File: config.mk
export PLATFORM = asap7
export DESIGN_NAME = fifo_ctrl_32x8
export DESIGN_NICKNAME = d
export VERILOG_FILES = /design/src/rtl/fifo_ctrl_32x8.sv
export SDC_FILE = /design/constraint.sdc
export NUM_CORES = 1
export LEC_CHECK = 0
export BUFFER_PORTS_ARGS = -buffer_cell BUFx2_ASAP7_75t_R
export CORE_UTILIZATION = 50
export CORNER = WC
export DETAILED_ROUTE_END_ITERATION = 12
export MAX_ROUTING_LAYER = M5
export PLACE_DENSITY = 0.71
export SETUP_SLACK_MARGIN = 5.0
export SLEW_MARGIN = 20
export SYNTH_ARGS = -nofsm -noshare
export SYNTH_HDL_FRONTEND = slang
export SYNTH_SLANG_ARGS = --single-unit
File: constraint.sdc
# times in ps, capacitances in fF
create_clock -name clk -period 720 [get_ports clk]
set_clock_uncertainty 10 [all_clocks]
set_input_delay 144 -clock clk [delete_from_list [all_inputs] [get_ports clk]]
set_output_delay 144 -clock clk [all_outputs]
set_load 2 [all_outputs]
File: src/rtl/fifo_ctrl_32x8.sv
// Pointer/flag controller for a 32x8 RAM FIFO: owns wptr/rptr, drives RAM word selects and enables.
// Optional sticky overflow/underflow flags with err_clr are built when FIFO_CTRL_ERR_FLAGS_EN is defined.
module fifo_ctrl_32x8 #(
  parameter int DEPTH    = 32,
  parameter int AW       = 5,
  parameter int AF_LEVEL = 28,
  parameter int AE_LEVEL = 4
) (
  input  logic          clk,
  input  logic          rst_n,
  input  logic          push,
  input  logic          pop,
  output logic          ram_we,
  output logic [AW-1:0] ram_waddr,
  output logic          ram_re,
  output logic [AW-1:0] ram_raddr,
  output logic          rd_valid,
  output logic          full,
  output logic          empty,
  output logic          almost_full,
  output logic          almost_empty,
  output logic [AW:0]   count,
  output logic [1:0]    state_dbg
`ifdef FIFO_CTRL_ERR_FLAGS_EN
  ,
  input  logic          err_clr,
  output logic          overflow,
  output logic          underflow
`endif
);

  // Handshake: a push is taken (ram_we) in any cycle where push=1 and full=0; a pop is taken
  // (ram_re) when pop=1 and empty=0. Read data is qualified by rd_valid exactly one cycle later.

  typedef enum logic [1:0] {
    ST_EMPTY  = 2'd0,
    ST_ACTIVE = 2'd1,
    ST_FULL   = 2'd2
  } state_e;

  localparam logic [AW:0] AF_L   = AF_LEVEL[AW:0];
  localparam logic [AW:0] AE_L   = AE_LEVEL[AW:0];
  localparam logic [AW:0] LAST_L = (AW+1)'(DEPTH - 1);
  localparam logic [AW:0] ONE_L  = (AW+1)'(1);

  logic [AW:0] wptr_q, wptr_d;
  logic [AW:0] rptr_q, rptr_d;
  logic [AW:0] count_q, count_d;
  logic        full_q, full_d;
  logic        empty_q, empty_d;
  logic        af_q, af_d;
  logic        ae_q, ae_d;
  logic        rd_valid_q, rd_valid_d;
  state_e      state_q, state_d;
  logic        wr_ok, rd_ok;

  assign wr_ok = push & ~full_q;
  assign rd_ok = pop & ~empty_q;

  // Flags are registered from the next-cycle pointers so they line up with the pointer update.
  always_comb begin
    wptr_d     = wptr_q + {{AW{1'b0}}, wr_ok};
    rptr_d     = rptr_q + {{AW{1'b0}}, rd_ok};
    count_d    = wptr_d - rptr_d;
    empty_d    = (wptr_d == rptr_d);
    full_d     = (wptr_d[AW-1:0] == rptr_d[AW-1:0]) && (wptr_d[AW] != rptr_d[AW]);
    af_d       = (count_d >= AF_L);
    ae_d       = (count_d <= AE_L);
    rd_valid_d = rd_ok;
  end

  always_comb begin
    state_d = state_q;
    case (state_q)
      ST_EMPTY:  if (wr_ok) state_d = ST_ACTIVE;
      ST_ACTIVE: begin
        if (wr_ok && !rd_ok && count_q == LAST_L)     state_d = ST_FULL;
        else if (rd_ok && !wr_ok && count_q == ONE_L) state_d = ST_EMPTY;
      end
      ST_FULL:   if (rd_ok) state_d = ST_ACTIVE;
      default:   state_d = ST_EMPTY;
    endcase
  end

  always_ff @(posedge clk or negedge rst_n) begin
    if (!rst_n) begin
      wptr_q     <= '0;
      rptr_q     <= '0;
      count_q    <= '0;
      full_q     <= 1'b0;
      empty_q    <= 1'b1;
      af_q       <= 1'b0;
      ae_q       <= 1'b1;
      rd_valid_q <= 1'b0;
      state_q    <= ST_EMPTY;
    end else begin
      wptr_q     <= wptr_d;
      rptr_q     <= rptr_d;
      count_q    <= count_d;
      full_q     <= full_d;
      empty_q    <= empty_d;
      af_q       <= af_d;
      ae_q       <= ae_d;
      rd_valid_q <= rd_valid_d;
      state_q    <= state_d;
    end
  end

  assign ram_we       = wr_ok;
  assign ram_re       = rd_ok;
  assign ram_waddr    = wptr_q[AW-1:0];
  assign ram_raddr    = rptr_q[AW-1:0];
  assign rd_valid     = rd_valid_q;
  assign full         = full_q;
  assign empty        = empty_q;
  assign almost_full  = af_q;
  assign almost_empty = ae_q;
  assign count        = count_q;
  assign state_dbg    = state_q;

`ifdef FIFO_CTRL_ERR_FLAGS_EN
  logic ovf_q, ovf_d;
  logic unf_q, unf_d;

  // A new illegal request in the same cycle as err_clr keeps the flag set.
  always_comb begin
    ovf_d = ovf_q;
    unf_d = unf_q;
    if (err_clr) begin
      ovf_d = 1'b0;
      unf_d = 1'b0;
    end
    if (push && full_q) ovf_d = 1'b1;
    if (pop && empty_q) unf_d = 1'b1;
  end

  always_ff @(posedge clk or negedge rst_n) begin
    if (!rst_n) begin
      ovf_q <= 1'b0;
      unf_q <= 1'b0;
    end else begin
      ovf_q <= ovf_d;
      unf_q <= unf_d;
    end
  end

  assign overflow  = ovf_q;
  assign underflow = unf_q;
`endif

endmodule

==> flow_summary.yaml, run 1 <==
drt:
  vias_per_cell: 5.31
  firstDrtPassIters: 2
  detail_route.wirelength_um: 323
  drt_iter0_drc: 31
  dr_total_vias: 1237
  avg_wl_per_cell_um: 1.39
  final_antenna_net_count: 0
  remaining_drc_errors: 0
critical_path:
  worst_endpoint_data_arrival_time_ps: 654
  endpoint_kind: "register"
  critPathRequiredTime_ps: 758
  critPathLaunchType: "register"
  cp_max_fo: 7
  critical_path_class: "reg -> reg"
final_layout:
  area.growth.synth_to_final_pct: 18.1
  most_common_cell_after_layout_fill_and_taps_aside: "BUFx2_ASAP7_75t_R"
  nNetsFinal: 194
  n_antenna_cell: 0
  layout-drive-gt1-share_pct: 38.0
  layout_common_cells: "BUFx2_ASAP7_75t_R (34), INVx1_ASAP7_75t_R (33), DFFASRHQNx1_ASAP7_75t_R (25), TIEHIx1_ASAP7_75t_R (25), XNOR2x2_ASAP7_75t_R (14)"
place:
  place.detailed.hpwl_um: 262
  portBuffers: 28
  gp_routability_congestion: 0.569
clock_network:
  numClockSinks: 25
  cts_tree: "done"
  cts_setup_buffers: 0
  cts-htree-levels: 1
  cts-root-buf: "BUFx2_ASAP7_75t_R"
  cts_inserted_buffers: 3
  cts_repair_resize_count: 0
  clk-insertion-delay-late_ps: 73
  hold_bufs_inserted_after_cts: 0
  cts.path.max_buffers: 2
  clock_slew_at_the_register_clock_pins_of_the_worst_setup_and_hold_paths_ps: 63
sta:
  totalNegativeSetupSlack_ps: 0
  slew-limit-headroom_pct: 45.9
  fmax_mhz: 1620
  hold_viol_final: 0
  period_share_pct: 85.6
  slew_at_the_pin_with_the_worst_max_slew_slack_ps: 173
  setup_violations: 0
  grt_setup_unrepaired: "false"
  finalCriticalPeriod_ps: 617
  final-max-slew-violation-count: 0
synthesis:
  syn-cell-area_um2: 20.8
  synthArstFlopShare_pct: 100
  synth.avg_cell_area_um2: 0.146
  synth_area_leader_cell: "DFFASRHQNx1_ASAP7_75t_R"
  yosysTopAreaCellShare_pct: 45.5
  yosys-top-cells-area: "DFFASRHQNx1_ASAP7_75t_R (45%), XNOR2x2_ASAP7_75t_R (11%), INVx1_ASAP7_75t_R (6.9%)"
  synth_ff_type: "DFFASRHQNx1_ASAP7_75t_R"
  postSynthRegisterBits: 25
  synth_warnings: 1
  synthCells: 143
  yosys.cell_types.count: 31
  ys_seq_area_share_pct: 45.5
die:
  chipWidth_um: 8.46
  core_area_um2: 39.9
  die-height_um: 8.46
  initial_utilization_pct: 52.2
  design.portCount: 29
  rows: 23
  die-area_um2: 71.5
run:
  max_cap_viol_count: 0
grt:
  grt_first_pass_wirelength_um: 551
  via_count_of_the_first_global_routing_pass: 1263
  grt_use_total_pct: 8.04
  grt_residual_overflow: 0
  grt_start_max_net_pins: 26
run_status:
  outcome: "complete, no violations"
worst_hold_path:
  holdCritPathClass: "in -> async"
stage by stage:
step	hold slack (ps)	worst slack, ps	util [%]	instances	area, um^2
detailed placement	95.7	57.5	61.0	229	24.3
global placement	95.4	62.7	61.0	229	24.3
global route	78.8	82.9	61.7	233	24.6
finish	77.5	103	61.7	233	24.6
CTS	78.2	101	61.7	233	24.6
floorplan	91.2	86.5	-	167	21.9
area by class of cell:
type	count	area, um^2
inverter	35	1.56
fill	223	15.3
clock buffer	4	0.292
sequential	25	9.48
tie	25	1.09
tap	46	1.34
multi-input combinational	68	8.68
timing repair buffer	30	2.19
Yosys cell counts, drive strengths merged, types with 3 or more instances:
cell type  number
INV            35
DFFASRHQN      25
XNOR2          15
BUF            14
XOR2            6
AND2            5
AND4            5
AO21            5
OR3             5
MAJ             4
AND5            3
OR4             3
logic make-up after synthesis:
kind of cell / Yosys count / share of synthesized area (%)
buffers and inverters: 49 / 12.7
xor gates and xnor gates: 21 / 16.2
other: 1 / 0.210
DFF: 25 / 45.5
AOI/OAI and AO/OA: 12 / 6.64
adders and majority gates: 6 / 4.48
and+or+nand+nor: 29 / 14.3
per-layer routing:
layer / track usage, % / up-vias / wire length, um
M1: - / 489 / -
M2: 13.3 / 681 / 131
M3: 12.3 / 56 / 151
M4: 2.10 / 11 / 29
M5: 2.46 / 0 / 10
M6: - / 0 / 0
M7: - / - / 0
state kept, by name, indices dropped and copies added, names as in the netlist:
signal / cells
almost_full: 1
rd_valid: 1
empty: 1
state_dbg: 2
wptr_q: 6
count: 6
rptr_q: 6
full: 1
almost_empty: 1
worst max-delay path, stage by stage (launching register included):
cell	delay, ps
DFFASRHQNx1_ASAP7_75t_R	136
INVx1_ASAP7_75t_R	53
XNOR2x2_ASAP7_75t_R	73
INVx1_ASAP7_75t_R	15
AND2x2_ASAP7_75t_R	32
FAx1_ASAP7_75t_R	25
INVx1_ASAP7_75t_R	29
FAx1_ASAP7_75t_R	39
MAJx2_ASAP7_75t_R	51
MAJx2_ASAP7_75t_R	43
XOR2x2_ASAP7_75t_R	56
AO21x2_ASAP7_75t_R	27
worst paths after layout:
path / start / endpoint / slack (ps) / cells after the start
worst max register to register: wptr_q[0] / almost_full / 103 / 11
worst min register to register: wptr_q[5] / wptr_q[5] / 93 / 1
max in group asynchronous: rst_n / empty / 534 / 1
worst max-delay path: wptr_q[0] / almost_full / 103 / 11
worst min-delay path: rst_n / rptr_q[4] / 78 / 1
min in group clk: wptr_q[5] / wptr_q[5] / 93 / 1
Power of run 1 is left out: the tool's default activity adds up to more than one toggle a clock period on the data nets, which glitch-free logic cannot reach.
==> inputs of run 2 (changes only) <==
--- a/config.mk
+++ b/config.mk
@@ -6,6 +6,7 @@
 export NUM_CORES = 1
 export LEC_CHECK = 0
 export BUFFER_PORTS_ARGS = -buffer_cell BUFx2_ASAP7_75t_R
+export CORE_ASPECT_RATIO = 0.75
 export CORE_UTILIZATION = 50
 export CORNER = WC
 export DETAILED_ROUTE_END_ITERATION = 12
==> flow_summary.yaml, run 2 (synthesis results as in run 1) <==
sta:
  fmax_mhz: 1620
  totalNegativeSetupSlack_ps: 0
  setup_violations: 0
  hold_viol_final: 0
  period_share_pct: 85.7
  finalCriticalPeriod_ps: 617
  final-max-slew-violation-count: 0
  slew-limit-headroom_pct: 45.7
  slew_at_the_pin_with_the_worst_max_slew_slack_ps: 174
  grt_setup_unrepaired: "false"
place:
  portBuffers: 28
  gp_routability_congestion: 0.586
  inst_count_dp: 223
  place.detailed.hpwl_um: 276
critical_path:
  critPathRequiredTime_ps: 760
  endpoint_kind: "register"
  cp_max_fo: 5
  critPathLaunchType: "register"
  critical_path_class: "reg -> reg"
  worst_endpoint_data_arrival_time_ps: 657
grt:
  grt_start_max_net_pins: 26
  grt_first_pass_wirelength_um: 571
  via_count_of_the_first_global_routing_pass: 1250
  grt_residual_overflow: 0
  grt_use_total_pct: 7.99
die:
  rows: 20
  core_area_um2: 39.9
  chipWidth_um: 9.46
  initial_utilization_pct: 52.2
  die-height_um: 7.59
  design.portCount: 29
  die-area_um2: 71.8
worst_hold_path:
  holdCritPathClass: "in -> async"
clock_network:
  cts_tree: "done"
  hold_bufs_inserted_after_cts: 0
  cts_repair_resize_count: 0
  clock_slew_at_the_register_clock_pins_of_the_worst_setup_and_hold_paths_ps: 62
  clk-insertion-delay-late_ps: 74
  cts_inserted_buffers: 3
  cts_setup_buffers: 0
  cts-htree-levels: 1
  cts-root-buf: "BUFx2_ASAP7_75t_R"
  cts.path.max_buffers: 2
  numClockSinks: 25
final_layout:
  finalNonFillerCells: 227
  area.growth.synth_to_final_pct: 17.9
  fillers: 230
  nNetsFinal: 194
  layout_common_cells: "INVx1_ASAP7_75t_R (33), BUFx2_ASAP7_75t_R (33), DFFASRHQNx1_ASAP7_75t_R (25), TIEHIx1_ASAP7_75t_R (25), XNOR2x2_ASAP7_75t_R (14)"
  layout-drive-gt1-share_pct: 38.0
  n_antenna_cell: 0
run_status:
  outcome: "complete, no violations"
drt:
  avg_wl_per_cell_um: 1.47
  drt_iter0_drc: 16
  final_antenna_net_count: 0
  remaining_drc_errors: 0
  firstDrtPassIters: 3
  dr_total_vias: 1275
  detail_route.wirelength_um: 334
  vias_per_cell: 5.62
run:
  max_cap_viol_count: 0
[run 2: cell types whose count changed in the layout (fill, tap and decap cells not counted)]
cell | previous run | this run
BUFx2_ASAP7_75t_R | 34 | 33
BUFx10_ASAP7_75t_R | 0 | 1
[run 2: final timing paths]
path	start	endpoint	slack, ps	depth (start not counted)
min reg2reg	wptr_q[5]	wptr_q[5]	94	1
min	rst_n	state_dbg[1]	76	1
max reg2reg	full	almost_full	103	11
max	full	almost_full	103	11
min in group clk	wptr_q[5]	wptr_q[5]	94	1
max in group asynchronous	rst_n	empty	537	1
[run 2: per-stage QoR]
step | util (%) | hold WS (ps) | instance area [um^2] | setup WS, ps
floorplan | - | 91.2 | 21.9 | 86.5
global placement | 60.5 | 95.8 | 24.2 | 73.5
detailed placement | 60.5 | 97.2 | 24.2 | 64.7
CTS | 61.5 | 76.9 | 24.6 | 104
global route | 61.5 | 77.9 | 24.6 | 81.4
finish | 61.5 | 76.3 | 24.6 | 103
[run 2: critical path, cell delays in order, from the launching register on]
cell and delay, ps:
DFFASRHQNx1_ASAP7_75t_R 126, NAND2x1_ASAP7_75t_R 56, OR2x4_ASAP7_75t_R 54, XNOR2x2_ASAP7_75t_R 54, INVx1_ASAP7_75t_R 21, FAx1_ASAP7_75t_R 27
INVx1_ASAP7_75t_R 29, FAx1_ASAP7_75t_R 39, MAJx2_ASAP7_75t_R 51, MAJx2_ASAP7_75t_R 43, XOR2x2_ASAP7_75t_R 56, AO21x2_ASAP7_75t_R 27
[run 2: final cells by class]
class | count | area (um^2) | share of cell area (%)
clock buffer | 4 | 0.423 | 1.72
inverter | 35 | 1.56 | 6.35
multi-input combinational | 68 | 8.68 | 35.3
sequential | 25 | 9.48 | 38.6
tap | 40 | 1.17 | 4.74
tie | 25 | 1.09 | 4.45
timing repair buffer | 30 | 2.19 | 8.90
[run 2: routing by layer]
metal | vias up | wire (um) | global-route usage [%]
M1 | 489 | - | -
M3 | 73 | 160 | 12.1
M2 | 699 | 135 | 14.3
M7 | - | 0 | -
M5 | 0 | 8 | 1.50
M4 | 14 | 30 | 1.96
M6 | 0 | 0 | -
Power of run 2 is left out for the same reason.
==> inputs of run 3 (changes only) <==
--- a/config.mk
+++ b/config.mk
@@ -11,7 +11,7 @@
 export CORNER = WC
 export DETAILED_ROUTE_END_ITERATION = 12
 export MAX_ROUTING_LAYER = M5
-export PLACE_DENSITY = 0.71
+export PLACE_DENSITY = 0.74
 export SETUP_SLACK_MARGIN = 5.0
 export SLEW_MARGIN = 20
 export SYNTH_ARGS = -nofsm -noshare
==> constraint.sdc (replaced) <==
# times in ps, capacitances in fF
create_clock -name clk -period 516 [get_ports clk]
set_clock_uncertainty 10 [all_clocks]
set_input_delay 103.2 -clock clk [delete_from_list [all_inputs] [get_ports clk]]
set_output_delay 103.2 -clock clk [all_outputs]
set_load 2 [all_outputs]
==> flow_summary.yaml, run 3 (synthesis results as in run 1) <==
die:
  core_area_um2: 39.9
  die-area_um2: 71.8
  design.portCount: 29
  die-height_um: 7.59
  initial_utilization_pct: 52.2
  chipWidth_um: 9.46
  rows: 20
grt:
  grt_start_max_net_pins: 26
  grt_first_pass_wirelength_um: 600
  grt_residual_overflow: 0
  via_count_of_the_first_global_routing_pass: 1403
  grt_use_total_pct: 8.37
sta:
  final.hold.worst_slack_ps: 31.3
  period_share_pct: 110
  setup_violations: 5
  grt_setup_unrepaired: "true"
  finalCriticalPeriod_ps: 568
  fmax_mhz: 1760
  totalNegativeSetupSlack_ps: -123
  slew-limit-headroom_pct: 46.5
  final-max-slew-violation-count: 0
  postLayoutSetupSlackWorst_ps: -51.8
  slew_at_the_pin_with_the_worst_max_slew_slack_ps: 171
  hold_viol_final: 0
worst_hold_path:
  holdCritPathClass: "in -> async"
critical_path:
  critPathRequiredTime_ps: 564
  critPathLaunchType: "register"
  cp_max_fo: 4
  endpoint_kind: "register"
  worst_endpoint_data_arrival_time_ps: 616
  critical_path_class: "reg -> reg"
  startpoint: "full"
  reg2reg_from: "full"
drt:
  detail_route.wirelength_um: 359
  remaining_drc_errors: 0
  drt_iter0_drc: 29
  firstDrtPassIters: 3
  avg_wl_per_cell_um: 1.37
  vias_per_cell: 5.34
  final_antenna_net_count: 0
  dr_total_vias: 1400
final_layout:
  layout-drive-gt1-share_pct: 49.1
  fillers: 199
  n_antenna_cell: 0
  nNetsFinal: 229
  area.growth.synth_to_final_pct: 31.2
  most_common_cell_after_layout_fill_and_taps_aside: "BUFx2_ASAP7_75t_R"
  layout_common_cells: "BUFx2_ASAP7_75t_R (64), INVx1_ASAP7_75t_R (31), DFFASRHQNx1_ASAP7_75t_R (25), TIEHIx1_ASAP7_75t_R (25), XNOR2x2_ASAP7_75t_R (14)"
place:
  portBuffers: 28
  place.detailed.hpwl_um: 297
  gp_routability_congestion: 0.575
clock_network:
  hold_bufs_inserted_after_cts: 0
  cts_inserted_buffers: 3
  clock_slew_at_the_register_clock_pins_of_the_worst_setup_and_hold_paths_ps: 68
  numClockSinks: 25
  cts.path.max_buffers: 2
  clk-insertion-delay-late_ps: 75
  cts_tree: "done"
  cts-htree-levels: 1
  cts-root-buf: "BUFx2_ASAP7_75t_R"
run_status:
  violations: "setup timing"
  outcome: "complete, but fails checks"
run:
  max_cap_viol_count: 0
run 3: changes by cell type in the layout (fill, tap and decap cells not counted), sizes merged:
cell,change
BUF,+34
INV,+1
run 3: layout make-up:
cell class,instances,area (um^2),area share [%]
tie,25,1.09,4.00
inverter,35,1.60,5.86
clock inverter,1,0.0875,0.320
tap,40,1.17,4.26
sequential,25,9.48,34.6
clock buffer,3,0.219,0.800
multi-input combinational,68,8.85,32.4
timing repair buffer,65,4.86,17.8
run 3: routing by layer:
metal | vias to the layer above | global-route usage (%) | wire, um
M1 | 559 | - | -
M2 | 757 | 14.1 | 142
M3 | 67 | 13.2 | 177
M4 | 17 | 2.36 | 29
M5 | 0 | 1.62 | 10
M6 | 0 | - | 0
M7 | - | - | 0
run 3: final timing paths:
| kind | slack, ps | end | cells after the start |
|---|---|---|---|
| worst max-delay path | -52 | almost_full | 11 |
| worst min-delay path | 31 | wptr_q[4] | 1 |
| worst max register to register | -52 | almost_full | 11 |
| worst min register to register | 95 | rptr_q[5] | 1 |
| max in group asynchronous | 374 | empty | 1 |
| min in group clk | 91 | rd_valid | 4 |
run 3: stage by stage:
stage,utilization [%],cell area (um^2),setup slack [ps],std cells
final,68.5,27.4,-51.8,262
after global routing,68.5,27.4,-66.3,262
after CTS,67.9,27.1,-48.4,260
after detailed placement,66.6,26.6,-76.1,255
after global placement,66.6,26.6,-70.4,255
after floorplan,-,22.0,-67.3,167
run 3: what timing repair did:
item / 4_1_cts / 5_1_grt
pin swaps: 2 / 4
resized for setup: 2 / 3
setup buffers: 1 / 2
endpoints found under the hold margin: 0 / 0
setup endpoints to repair: 5 / 7
run 3: critical path, cell delays in order, from the launching register on:
cell and delay, ps:
DFFASRHQNx1_ASAP7_75t_R 112, NAND2x1_ASAP7_75t_R 46, OR2x6_ASAP7_75t_R 46, XNOR2x2_ASAP7_75t_R 55, INVx2_ASAP7_75t_R 15, FAx1_ASAP7_75t_R 24, INVx1_ASAP7_75t_R 31, FAx1_ASAP7_75t_R 38
MAJx2_ASAP7_75t_R 50, MAJx2_ASAP7_75t_R 40, XOR2x2_ASAP7_75t_R 55, AO21x2_ASAP7_75t_R 27
Power of run 3 is left out for the same reason.
